### src/rtl/dice_game_ctrl_pkg.sv
// dice_pkg: shared FSM states, throw outcomes and craps constants for dice_game_ctrl.
package dice_pkg;
    typedef enum logic [2:0] {IDLE, ROLL_A, GAP_AB, ROLL_B, EVAL, GAP_NEXT, DONE} dice_state_t;
    typedef enum logic [1:0] {OUT_CONT, OUT_WIN, OUT_LOSE} dice_outcome_t;
    localparam logic [3:0] SUM_SEVEN = 4'd7;
    localparam logic [3:0] SUM_YO    = 4'd11;
    localparam logic [3:0] CRAPS_2   = 4'd2;
    localparam logic [3:0] CRAPS_3   = 4'd3;
    localparam logic [3:0] CRAPS_12  = 4'd12;
    localparam logic [2:0] DIE_MIN   = 3'd1;
    localparam logic [2:0] DIE_MAX   = 3'd6;
    function automatic logic die_valid(input logic [2:0] n);
        return n >= DIE_MIN && n <= DIE_MAX;
    endfunction
endpackage

### src/rtl/dice_game_ctrl_if.sv
// dice_game_ctrl_if: enable/num/choose link between the game controller and the shared roll unit.
interface dice_game_ctrl_if;
    logic       roll_enable;
    logic [2:0] roll_num;
    logic       roll_choose;
    modport master (output roll_enable, input roll_num, input roll_choose);
    modport slave  (input roll_enable, output roll_num, output roll_choose);
endinterface

### src/rtl/dice_game_ctrl_eval.sv
// dice_eval: combinational craps rule check of a throw sum against the current point (0 = come-out).
module dice_eval
    import dice_pkg::*;
(
    input  logic [3:0]    sum,
    input  logic [3:0]    point,
    output dice_outcome_t outcome
);
    logic come_win, come_lose;
    assign come_win  = sum == SUM_SEVEN || sum == SUM_YO;
    assign come_lose = sum == CRAPS_2 || sum == CRAPS_3 || sum == CRAPS_12;
    assign outcome = point == 4'd0
        ? (come_win ? OUT_WIN : come_lose ? OUT_LOSE : OUT_CONT)
        : (sum == point ? OUT_WIN : sum == SUM_SEVEN ? OUT_LOSE : OUT_CONT);
endmodule

### src/rtl/dice_game_ctrl.sv
// dice_game_ctrl: plays a craps game by sequencing two rolls per throw on the shared roll unit.
// Optional DICE_TALLY_EN adds saturating win/loss counters.
module dice_game_ctrl
    import dice_pkg::*;
#(
    parameter int GAP_CYCLES = 1
) (
    input  logic                    clk,
    input  logic                    rst,
    input  logic                    start,
    dice_game_ctrl_if.master        roll,
    output logic [2:0]              die_a,
    output logic [2:0]              die_b,
    output logic [3:0]              sum,
    output logic [3:0]              point,
    output logic                    busy,
    output logic                    win,
    output logic                    lose,
    output logic [7:0]              wins,
    output logic [7:0]              losses
);
    localparam int CW = GAP_CYCLES > 1 ? $clog2(GAP_CYCLES) : 1;
    localparam logic [CW-1:0] GAP_LOAD = CW'(GAP_CYCLES - 1);

    if (GAP_CYCLES < 1) begin : g_bad_gap
        $error("GAP_CYCLES must be >= 1");
    end

    dice_state_t   state;
    logic [CW-1:0] cnt;
    logic          choose_ok;
    dice_outcome_t outcome;

    assign choose_ok = roll.roll_choose && die_valid(roll.roll_num);

    dice_eval u_eval (.sum(sum), .point(point), .outcome(outcome));

    // Outputs are registered alongside the state so enable is glitch-free at the roll unit.
    always_ff @(posedge clk or posedge rst) begin
        if (rst) begin
            state            <= IDLE;
            cnt              <= '0;
            roll.roll_enable <= 1'b0;
            die_a            <= '0;
            die_b            <= '0;
            sum              <= '0;
            point            <= '0;
            busy             <= 1'b0;
            win              <= 1'b0;
            lose             <= 1'b0;
`ifdef DICE_TALLY_EN
            wins             <= '0;
            losses           <= '0;
`endif
        end else begin
            unique case (state)
                IDLE, DONE: if (start) begin
                    die_a            <= '0;
                    die_b            <= '0;
                    sum              <= '0;
                    point            <= '0;
                    win              <= 1'b0;
                    lose             <= 1'b0;
                    busy             <= 1'b1;
                    roll.roll_enable <= 1'b1;
                    state            <= ROLL_A;
                end
                ROLL_A: if (choose_ok) begin
                    die_a            <= roll.roll_num;
                    roll.roll_enable <= 1'b0;
                    cnt              <= GAP_LOAD;
                    state            <= GAP_AB;
                end
                GAP_AB: if (cnt == '0) begin
                    roll.roll_enable <= 1'b1;
                    state            <= ROLL_B;
                end else begin
                    cnt <= cnt - 1'b1;
                end
                ROLL_B: if (choose_ok) begin
                    die_b            <= roll.roll_num;
                    sum              <= {1'b0, die_a} + {1'b0, roll.roll_num};
                    roll.roll_enable <= 1'b0;
                    state            <= EVAL;
                end
                EVAL: if (outcome == OUT_WIN) begin
                    win   <= 1'b1;
                    busy  <= 1'b0;
                    state <= DONE;
`ifdef DICE_TALLY_EN
                    wins  <= wins + {7'd0, wins != 8'hFF};
`endif
                end else if (outcome == OUT_LOSE) begin
                    lose   <= 1'b1;
                    busy   <= 1'b0;
                    state  <= DONE;
`ifdef DICE_TALLY_EN
                    losses <= losses + {7'd0, losses != 8'hFF};
`endif
                end else begin
                    point <= point == 4'd0 ? sum : point;
                    cnt   <= GAP_LOAD;
                    state <= GAP_NEXT;
                end
                GAP_NEXT: if (cnt == '0) begin
                    roll.roll_enable <= 1'b1;
                    state            <= ROLL_A;
                end else begin
                    cnt <= cnt - 1'b1;
                end
                default: begin
                    roll.roll_enable <= 1'b0;
                    busy             <= 1'b0;
                    state            <= IDLE;
                end
            endcase
        end
    end

`ifndef DICE_TALLY_EN
    assign wins   = '0;
    assign losses = '0;
`endif
endmodule
### src/flat_wrapper.sv
// flat-port wrapper written by rule: the top's interface ports become plain ports
module dice_game_ctrl_flat import dice_pkg::*;
#(
    parameter int GAP_CYCLES = 1
)
  (clk, rst, start, die_a, die_b, sum, point, busy, win, lose, wins, losses, roll_roll_enable, roll_roll_num, roll_roll_choose);
  dice_game_ctrl_if roll_i ();
  input  logic clk;
  input  logic rst;
  input  logic start;
  output logic [2:0] die_a;
  output logic [2:0] die_b;
  output logic [3:0] sum;
  output logic [3:0] point;
  output logic busy;
  output logic win;
  output logic lose;
  output logic [7:0] wins;
  output logic [7:0] losses;
  output wire logic [$bits(roll_i.roll_enable)-1:0] roll_roll_enable;
  input wire logic [$bits(roll_i.roll_num)-1:0] roll_roll_num;
  input wire logic [$bits(roll_i.roll_choose)-1:0] roll_roll_choose;
  assign roll_roll_enable = roll_i.roll_enable;
  assign roll_i.roll_num = roll_roll_num;
  assign roll_i.roll_choose = roll_roll_choose;
  dice_game_ctrl #(.GAP_CYCLES(GAP_CYCLES)) u_core (.clk(clk), .rst(rst), .start(start), .roll(roll_i), .die_a(die_a), .die_b(die_b), .sum(sum), .point(point), .busy(busy), .win(win), .lose(lose), .wins(wins), .losses(losses));
endmodule
### config.mk
export PLATFORM = asap7
export DESIGN_NAME = dice_game_ctrl_flat
export DESIGN_NICKNAME = d
export VERILOG_FILES = /design/src/rtl/dice_game_ctrl_pkg.sv /design/src/rtl/dice_game_ctrl_if.sv /design/src/rtl/dice_game_ctrl_eval.sv /design/src/rtl/dice_game_ctrl.sv /design/src/flat_wrapper.sv
export SDC_FILE = /design/constraint.sdc
export NUM_CORES = 1
export LEC_CHECK = 0
export ABC_AREA = 0
export BUFFER_PORTS_ARGS = -buffer_cell BUFx2_ASAP7_75t_R
export CORE_MARGIN = 1
export CORE_UTILIZATION = 49
export CORNER = BC
export DETAILED_ROUTE_END_ITERATION = 16
export MAX_ROUTING_LAYER = M5
export PLACE_DENSITY = 0.77
export RECOVER_POWER = 25
export SYNTH_ARGS = -nofsm -noshare
export SYNTH_HDL_FRONTEND = slang
export SYNTH_SLANG_ARGS = --single-unit
### constraint.sdc
# times in ps, capacitances in fF
create_clock -name clk -period 210 [get_ports clk]
set_clock_uncertainty 20 [all_clocks]
set_input_delay 21 -clock clk [delete_from_list [all_inputs] [get_ports clk]]
set_output_delay 21 -clock clk [all_outputs]
set_load 1 [all_outputs]
==> impl_table.tex, run 1 <==
\begin{tabular}{lr}
\hline
Metric & Value \\
\hline
\multicolumn{2}{l}{\textbf{Setup path}} \\
\quad Number of cell instances on the worst register-to-register path & 6 \\
\quad Critical Path End Type & flip-flop \\
\quad Highest fanout seen on the critical path & 5 \\
\quad Arrival time at the worst endpoint & $\sim$220 ps \\
\quad Worst setup path endpoint & u\_core.point[3]\$\_DFFE\_PP0P\_ \\
\quad Reg2Reg Launch Point & u\_core.point[1]\$\_DFFE\_PP0P\_ \\
\quad Critical path type & flip-flop to flip-flop \\
\quad Data required time of the critical path & approximately 210 ps \\
\quad Startpoint kind of the worst setup timing path & flip-flop \\
\quad Crit path from & u\_core.point[1]\$\_DFFE\_PP0P\_ \\
\quad End of the worst register-to-register path & u\_core.point[3]\$\_DFFE\_PP0P\_ \\
\quad Register-to-register path setup slack & -4 ps \\
\multicolumn{2}{l}{\textbf{CTS}} \\
\quad Clock buffer count from CTS & 3 \\
\quad Clk buf depth & 2 \\
\quad H-tree lvl count & 1 \\
\quad Clock latency of the later-clocked register in the worst-skew pair & roughly 34 ps \\
\quad Clock Tree Root & BUFx2\_ASAP7\_75t\_R \\
\quad Clock slew seen by the registers of the worst setup and hold paths & 26 ps \\
\quad CTS tree & done \\
\quad Number of clock sinks & 21 \\
\multicolumn{2}{l}{\textbf{Min path}} \\
\quad Tightest Hold Check Type & input pin to flip-flop \\
\quad Hold Crit Depth & 4 \\
\multicolumn{2}{l}{\textbf{Logic synthesis}} \\
\quad Synth top area cells & DFFASRHQNx1\_ASAP7\_75t\_R, BUFx2\_ASAP7\_75t\_R, OAI21x1\_ASAP7\_75t\_R, INVx1\_ASAP7\_75t\_R, OA21x2\_ASAP7\_75t\_R \\
\quad Unique masters post-synth & 38 \\
\quad Number of synthesis warnings & 1 \\
\quad Cell accounting for the most synthesized area & DFFASRHQNx1\_ASAP7\_75t\_R \\
\quad Part of the Yosys area used for sequential elements & 0.3669 \\
\quad Flip-flop and latch count after synthesis & 21 \\
\quad Share of synthesized flip-flops with an asynchronous set or reset & 1.000 \\
\quad Number of instances in the synthesized netlist & 167 \\
\quad Synth Flop Type & DFFASRHQNx1\_ASAP7\_75t\_R \\
\quad Share of the synthesized area in the top cell type & 0.3669 \\
\quad Post-Synthesis Mean Instance Area & $\sim$0.13 µm² \\
\quad Post-synthesis instance area & 21.70 µm² \\
\multicolumn{2}{l}{\textbf{Route}} \\
\quad Ratio of routed vias to standard cells & 5.478 \\
\quad Number of DRC violations after detailed-routing iteration 0 & 23 \\
\quad Via total after detailed routing & 1583 \\
\quad Pre-Repair DR Iteration Count & 2 \\
\quad Number of remaining DRC errors & 0 \\
\quad Avg WL per Cell & between 1 and 1.5 µm \\
\quad Antenna Violating Nets Remaining & 0 \\
\quad Final wirelength & 400 µm \\
\multicolumn{2}{l}{\textbf{Floorplanning}} \\
\quad Area of the die & about 75 µm² \\
\quad Initial Utilization & 0.5082 \\
\quad Cell Rows & 24 \\
\quad DIE WIDTH & 8.653 µm \\
\quad Area of the core & around 43 µm² \\
\quad Y dimension of the die & 8.653 µm \\
\quad Number of primary I/O pins & 41 \\
\multicolumn{2}{l}{\textbf{Global routing}} \\
\quad Total congestion overflow & 0 \\
\quad Overall global routing resource usage & 0.08934 \\
\quad Vias in the first global route & $\sim$1500 \\
\quad First-pass GRT wire length & roughly 660 µm \\
\quad Maximum number of pins on one net before global-route repair & 22 \\
\multicolumn{2}{l}{\textbf{Placed design}} \\
\quad DP HPWL & 310 µm \\
\quad Port Buffer Count & 24 \\
\quad Post-Place Setup Slack & -5.758 ps \\
\quad Placer Congestion & 0.5519 \\
\multicolumn{2}{l}{\textbf{Power}} \\
\quad Max VDD drop & 7.329 mV \\
\quad Total power density per cell area & 44330 nW/µm² \\
\quad Final Power & 1.222 mW \\
\quad Leak & 14.63 nW \\
\multicolumn{2}{l}{\textbf{STA}} \\
\quad Final worst-path setup slack & -3.584 ps \\
\quad Max Slew Vio Count & 0 \\
\quad Hold Violations, Final & 0 \\
\quad Total Neg Setup Slack & -15.07 ps \\
\quad Tcrit/Tclk final & 1.017 \\
\quad Final Critical Period & about 210 ps \\
\quad Worst hold slack after final layout & $\sim$0.47 ps \\
\quad Final setup violation count & 5 \\
\quad RSZ-0062 raised after global routing & true \\
\quad Worst slew slack as a fraction of its limit & 0.5935 \\
\quad Slew @ Worst Pin & 130.1 ps \\
\quad Fmax & around 4.7 GHz \\
\multicolumn{2}{l}{\textbf{Job}} \\
\quad Max-cap check violation count & 0 \\
\multicolumn{2}{l}{\textbf{Run status}} \\
\quad Violated checks & setup timing \\
\quad Outcome & finished, violations left \\
\multicolumn{2}{l}{\textbf{Cells and area}} \\
\quad Area growth from synthesis to layout & 27.08\% \\
\quad Final Util & 0.6458 \\
\quad Antenna Cells & 0 \\
\quad Final-stage net count & 251 \\
\quad Ratio of cells with drive above 1 in the final layout & 0.3983 \\
\hline
\end{tabular}
worst min path at each step:
stage | start | endpoint | slack [ps]
2_1_floorplan | roll_roll_num[0] | u_core.die_b[0]$_DFFE_PP0P_ | 6
3_3_place_gp | u_core.lose$_DFFE_PP0P_ | u_core.lose$_DFFE_PP0P_ | 20
3_5_place_dp | u_core.lose$_DFFE_PP0P_ | u_core.lose$_DFFE_PP0P_ | 20
4_1_cts | start | u_core.state[2]$_DFFE_PP0P_ | 0.2
5_1_grt | start | u_core.state[2]$_DFFE_PP0P_ | 0.6
6_report | start | u_core.state[2]$_DFFE_PP0P_ | 0.5
stage by stage:
step                cell area (µm²)  cells
floorplan                     23.23    202
global placement              25.84    268
detailed placement            25.84    268
CTS                           27.21    285
global route                  27.57    289
finish                        27.57    289
timing repair:
action	in CTS	in global routing
resized for setup	1	1
cloned	0	0
endpoints found under the hold margin	30	0
pin swaps	9	0
endpoints found under the setup margin	7	8
hold buffers	8	0
setup buffers	5	4
cell families after synthesis:
logic type,synth area share
other,0.004032
buffers and inverters,0.1714
xor gates and xnor gates,0.05376
adders and majority gates,0.01882
DFF,0.3669
and+or+nand+nor,0.1788
AOI/OAI and AO/OA,0.2063
worst max-delay path, cell delays in order (launching register included):
cell                     delay [ps]
DFFASRHQNx1_ASAP7_75t_R          58
BUFx3_ASAP7_75t_R                19
NAND2x1_ASAP7_75t_R               7
OR5x1_ASAP7_75t_R                41
AND2x4_ASAP7_75t_R               21
AO21x2_ASAP7_75t_R               24
OAI22x1_ASAP7_75t_R              12
final cells by class:
cell class                 instances  area, µm²
tap                               48      1.400
timing repair buffer              62      5.016
tie                               37      1.618
inverter                          29      1.283
multi-input combinational         88      10.00
sequential                        21      7.961
clock buffer                       4     0.2916
fill                             250      15.12
power breakdown:
| group | internal, mW | switching, mW |
|---|---|---|
| Combinational | 0.469 | 0.344 |
| Clock | 0.0256 | 0.0449 |
| Sequential | 0.244 | 0.0955 |
| Total | 0.738 | 0.484 |
layout by cell type, fill, tap and decap left out, types with 2 or more instances in the layout:
cell	count
NAND2x2_ASAP7_75t_R	2
TIEHIx1_ASAP7_75t_R	21
DFFASRHQNx1_ASAP7_75t_R	21
NOR2x1_ASAP7_75t_R	4
XOR2x2_ASAP7_75t_R	3
INVx1_ASAP7_75t_R	28
OR3x1_ASAP7_75t_R	6
OR5x1_ASAP7_75t_R	4
NAND2x1_ASAP7_75t_R	9
XOR2x1_ASAP7_75t_R	2
BUFx3_ASAP7_75t_R	29
FAx1_ASAP7_75t_R	2
OA21x2_ASAP7_75t_R	12
AND2x2_ASAP7_75t_R	4
AND3x1_ASAP7_75t_R	3
OAI22x1_ASAP7_75t_R	4
BUFx2_ASAP7_75t_R	36
AND4x1_ASAP7_75t_R	3
OAI21x1_ASAP7_75t_R	11
TIELOx1_ASAP7_75t_R	16
AO21x1_ASAP7_75t_R	4
Yosys cell counts, types with 2 or more instances:
cell                     instances
AND2x2_ASAP7_75t_R               4
AND3x1_ASAP7_75t_R               3
AND4x1_ASAP7_75t_R               3
AO21x1_ASAP7_75t_R               4
BUFx2_ASAP7_75t_R               19
BUFx3_ASAP7_75t_R                2
BUFx6f_ASAP7_75t_R               6
DFFASRHQNx1_ASAP7_75t_R         21
FAx1_ASAP7_75t_R                 2
INVx1_ASAP7_75t_R               28
NAND2x1_ASAP7_75t_R             10
NOR2x1_ASAP7_75t_R               4
OA21x2_ASAP7_75t_R              12
OAI21x1_ASAP7_75t_R             11
OAI22x1_ASAP7_75t_R              4
OR3x1_ASAP7_75t_R                6
OR5x1_ASAP7_75t_R                4
XOR2x1_ASAP7_75t_R               2
XOR2x2_ASAP7_75t_R               3
state kept, by name, indices dropped and copies added, names as in the netlist:
register / cells
u_core.die_a: 3
u_core.point: 4
u_core.win: 1
u_core.state: 3
u_core.lose: 1
u_core.busy: 1
u_core.die_b: 3
u_core.sum: 4
u_core.roll.roll_enable: 1
routing by layer:
metal  vias up  global-route usage  routed length [µm]
M7           -                   -                   0
M4          22             0.01415                  22
M2         855              0.1441                 155
M1         627                   -                   -
M3          79              0.1477                 207
M5           0             0.02623                  15
M6           0                   -                   0
Note: power is estimated with default switching activity, not from simulation.
==> inputs of run 2 (changes only) <==
RECOVER_POWER = 100   (was 25)
==> run 2 against run 1 <==
The run still ends with setup timing unresolved. Count of clock-buffer cells in the layout is the same. Die area unchanged. Clock power about the same. Cell area shrank 0.37%. Hold slack improved by 0.087 ps. Via count decreased by 0.57%. Sequential cell count did not move. Cell count stayed put. First-iteration DRC count increased by 39%. Highest routed layer unchanged.
==> impl_table.tex, run 2 (same netlist as run 1, synthesis figures left out) <==
\begin{tabular}{lr}
\hline
Metric & Value \\
\hline
\multicolumn{2}{l}{\textbf{Floorplanning}} \\
\quad Initial Utilization & 0.5082 (unchanged) \\
\quad Area of the core & 42.69 µm² (unchanged) \\
\quad Y dimension of the die & 8.653 µm (unchanged) \\
\quad DIE WIDTH & 8.653 µm (unchanged) \\
\quad Area of the die & 74.87 µm² (unchanged) \\
\quad Number of primary I/O pins & 41 (unchanged) \\
\quad Cell Rows & 24 (unchanged) \\
\multicolumn{2}{l}{\textbf{Cells and area}} \\
\quad FF+latch area & 7.961 µm² (unchanged) \\
\quad Registers with the most flip-flops & u\_core.point x4, u\_core.sum x4 \\
\quad Filler cell count in the final layout & 254 (+1.6\%) \\
\quad Top library cells by usage in the layout, fill and taps aside & BUFx2\_ASAP7\_75t\_R, INVx1\_ASAP7\_75t\_R, BUFx3\_ASAP7\_75t\_R, DFFASRHQNx1\_ASAP7\_75t\_R, TIEHIx1\_ASAP7\_75t\_R \\
\quad Ratio of cells with drive above 1 in the final layout & 0.3983 (unchanged) \\
\quad Area growth from synthesis to layout & 26.61\% \\
\quad Most common library cell in the layout ignoring fill and taps & BUFx2\_ASAP7\_75t\_R \\
\quad Antenna Cells & 0 (unchanged) \\
\quad Total area of multi-input combinational cells & 10.00 µm² (unchanged) \\
\quad Final-stage net count & 251 (unchanged) \\
\multicolumn{2}{l}{\textbf{Job}} \\
\quad Max-cap check violation count & 0 (unchanged) \\
\multicolumn{2}{l}{\textbf{Global routing}} \\
\quad Vias in the first global route & 1518 (unchanged) \\
\quad Total congestion overflow & 0 (unchanged) \\
\quad First-pass GRT wire length & 660 µm (unchanged) \\
\quad Maximum number of pins on one net before global-route repair & 22 (unchanged) \\
\quad Overall global routing resource usage & 0.08934 (unchanged) \\
\multicolumn{2}{l}{\textbf{Route}} \\
\quad Final wirelength & 398 µm (-0.50\%) \\
\quad Number of remaining DRC errors & 0 (unchanged) \\
\quad Antenna Violating Nets Remaining & 0 (unchanged) \\
\quad Pre-Repair DR Iteration Count & 2 (unchanged) \\
\quad Avg WL per Cell & 1.377 µm (-0.50\%) \\
\quad Number of DRC violations after detailed-routing iteration 0 & 32 (+39\%) \\
\quad Ratio of routed vias to standard cells & 5.446 (-0.57\%) \\
\quad Via total after detailed routing & 1574 (-0.57\%) \\
\multicolumn{2}{l}{\textbf{Setup path}} \\
\quad Data required time of the critical path & 213 ps (about the same) \\
\quad Register-to-register path setup slack & -4 ps (about the same) \\
\quad Startpoint kind of the worst setup timing path & flip-flop \\
\quad Critical Path End Type & flip-flop \\
\quad Highest fanout seen on the critical path & 5 (unchanged) \\
\quad Number of cell instances on the worst register-to-register path & 6 (unchanged) \\
\quad Arrival time at the worst endpoint & 216 ps (about the same) \\
\quad Reg2Reg Launch Point & u\_core.point[1]\$\_DFFE\_PP0P\_ \\
\quad Crit path from & u\_core.point[1]\$\_DFFE\_PP0P\_ \\
\quad End of the worst register-to-register path & u\_core.point[3]\$\_DFFE\_PP0P\_ \\
\quad Critical path type & flip-flop to flip-flop \\
\multicolumn{2}{l}{\textbf{CTS}} \\
\quad Clock Tree Root & BUFx2\_ASAP7\_75t\_R \\
\quad Clk buf depth & 2 (unchanged) \\
\quad Number of clock sinks & 21 (unchanged) \\
\quad H-tree lvl count & 1 (unchanged) \\
\quad Clock slew seen by the registers of the worst setup and hold paths & 26 ps (about the same) \\
\quad Clock buffer count from CTS & 3 (unchanged) \\
\quad Clock latency of the later-clocked register in the worst-skew pair & 34 ps (about the same) \\
\quad CTS tree & done \\
\multicolumn{2}{l}{\textbf{STA}} \\
\quad Fmax & 4.681 GHz (about the same) \\
\quad Total Neg Setup Slack & -24.49 ps (-9.411 ps) \\
\quad Final Critical Period & 213.6 ps (+0.06131 ps) \\
\quad Max Slew Vio Count & 0 (unchanged) \\
\quad Slew @ Worst Pin & 130.0 ps (-0.1017 ps) \\
\quad Tcrit/Tclk final & 1.017 (about the same) \\
\quad Worst hold slack after final layout & 0.5550 ps (+0.08715 ps) \\
\quad Final setup violation count & 10 (+5) \\
\quad Worst slew slack as a fraction of its limit & 0.5938 (about the same) \\
\quad RSZ-0062 raised after global routing & true \\
\quad Final worst-path setup slack & -3.645 ps (-0.06131 ps) \\
\quad Hold Violations, Final & 0 (unchanged) \\
\multicolumn{2}{l}{\textbf{Power}} \\
\quad Leak & 14.39 nW (-1.7\%) \\
\quad Total power density per cell area & 44340 nW/µm² (about the same) \\
\quad Max VDD drop & 7.210 mV (-1.6\%) \\
\multicolumn{2}{l}{\textbf{Min path}} \\
\quad Hold Path End & u\_core.state[2]\$\_DFFE\_PP0P\_ \\
\quad Worst Hold Launch & start \\
\quad Hold Crit Depth & 4 (unchanged) \\
\quad Tightest Hold Check Type & input pin to flip-flop \\
\multicolumn{2}{l}{\textbf{Run status}} \\
\quad Violated checks & setup timing \\
\quad Outcome & finished, violations left \\
\multicolumn{2}{l}{\textbf{Placed design}} \\
\quad DP HPWL & 310 µm (unchanged) \\
\quad Port Buffer Count & 24 (unchanged) \\
\quad Placer Congestion & 0.5519 (unchanged) \\
\hline
\end{tabular}
## run 2: changes by cell type in the layout (fill, tap and decap cells not counted)
| cell | delta |
|---|---|
| BUFx2_ASAP7_75t_R | +3 |
| BUFx3_ASAP7_75t_R | -2 |
| BUFx6f_ASAP7_75t_R | -1 |
## run 2: area by class of cell
type                       count  area share
multi-input combinational     88      0.3641
sequential                    21      0.2898
timing repair buffer          62      0.1789
tie                           37     0.05892
tap                           48     0.05096
inverter                      29     0.04671
clock buffer                   4     0.01062
## run 2: layer usage
layer	GRT usage	vias up	routed length (µm)
M1	-	627	-
M2	0.1441	852	155
M3	0.1477	73	207
M4	0.01415	22	21
M5	0.02623	0	15
M6	-	0	0
M7	-	-	0
## run 2: timing repair
item,4_1_cts,5_1_grt
pin swaps,9,0
hold buffers,8,0
resized for setup,1,1
endpoints found under the hold margin,30,0
endpoints found under the setup margin,7,8
setup buffers,5,4
## run 2: stage by stage
step / instances / utilization / instance area (µm²) / total power, mW / setup slack (ps)
after floorplan: 202 / - / 23.23 / 0.9213 / 4.219
after global placement: 268 / 0.6052 / 25.84 / 1.081 / -2.462
after detailed placement: 268 / 0.6052 / 25.84 / 1.089 / -5.758
after CTS: 285 / 0.6373 / 27.21 / 1.199 / -4.781
after global routing: 289 / 0.6434 / 27.47 / 1.264 / -7.727
final: 289 / 0.6434 / 27.47 / 1.218 / -3.645
## run 2: worst max path at each step
stage	end	slack, ps	cells after the start
after floorplan	u_core.lose$_DFFE_PP0P_	4	5
final	u_core.point[3]$_DFFE_PP0P_	-4	6
after global routing	u_core.point[2]$_DFFE_PP0P_	-8	6
after global placement	u_core.point[1]$_DFFE_PP0P_	-2	6
after detailed placement	u_core.point[0]$_DFFE_PP0P_	-6	6
after CTS	u_core.point[0]$_DFFE_PP0P_	-5	6
## run 2: worst max-delay path, stage by stage, from the launching register on
cell and delay, ps:
DFFASRHQNx1_ASAP7_75t_R 58, BUFx3_ASAP7_75t_R 19, NAND2x1_ASAP7_75t_R 7, OR5x1_ASAP7_75t_R 41, AND2x4_ASAP7_75t_R 21, AO21x2_ASAP7_75t_R 24, OAI22x1_ASAP7_75t_R 12
## run 2: where the power goes
part / switching, mW / total [mW] / internal [mW]
sequential: 0.0953 / 0.339 / 0.244
combinational: 0.343 / 0.809 / 0.465
clock: 0.0450 / 0.0706 / 0.0256
total: 0.484 / 1.22 / 0.734
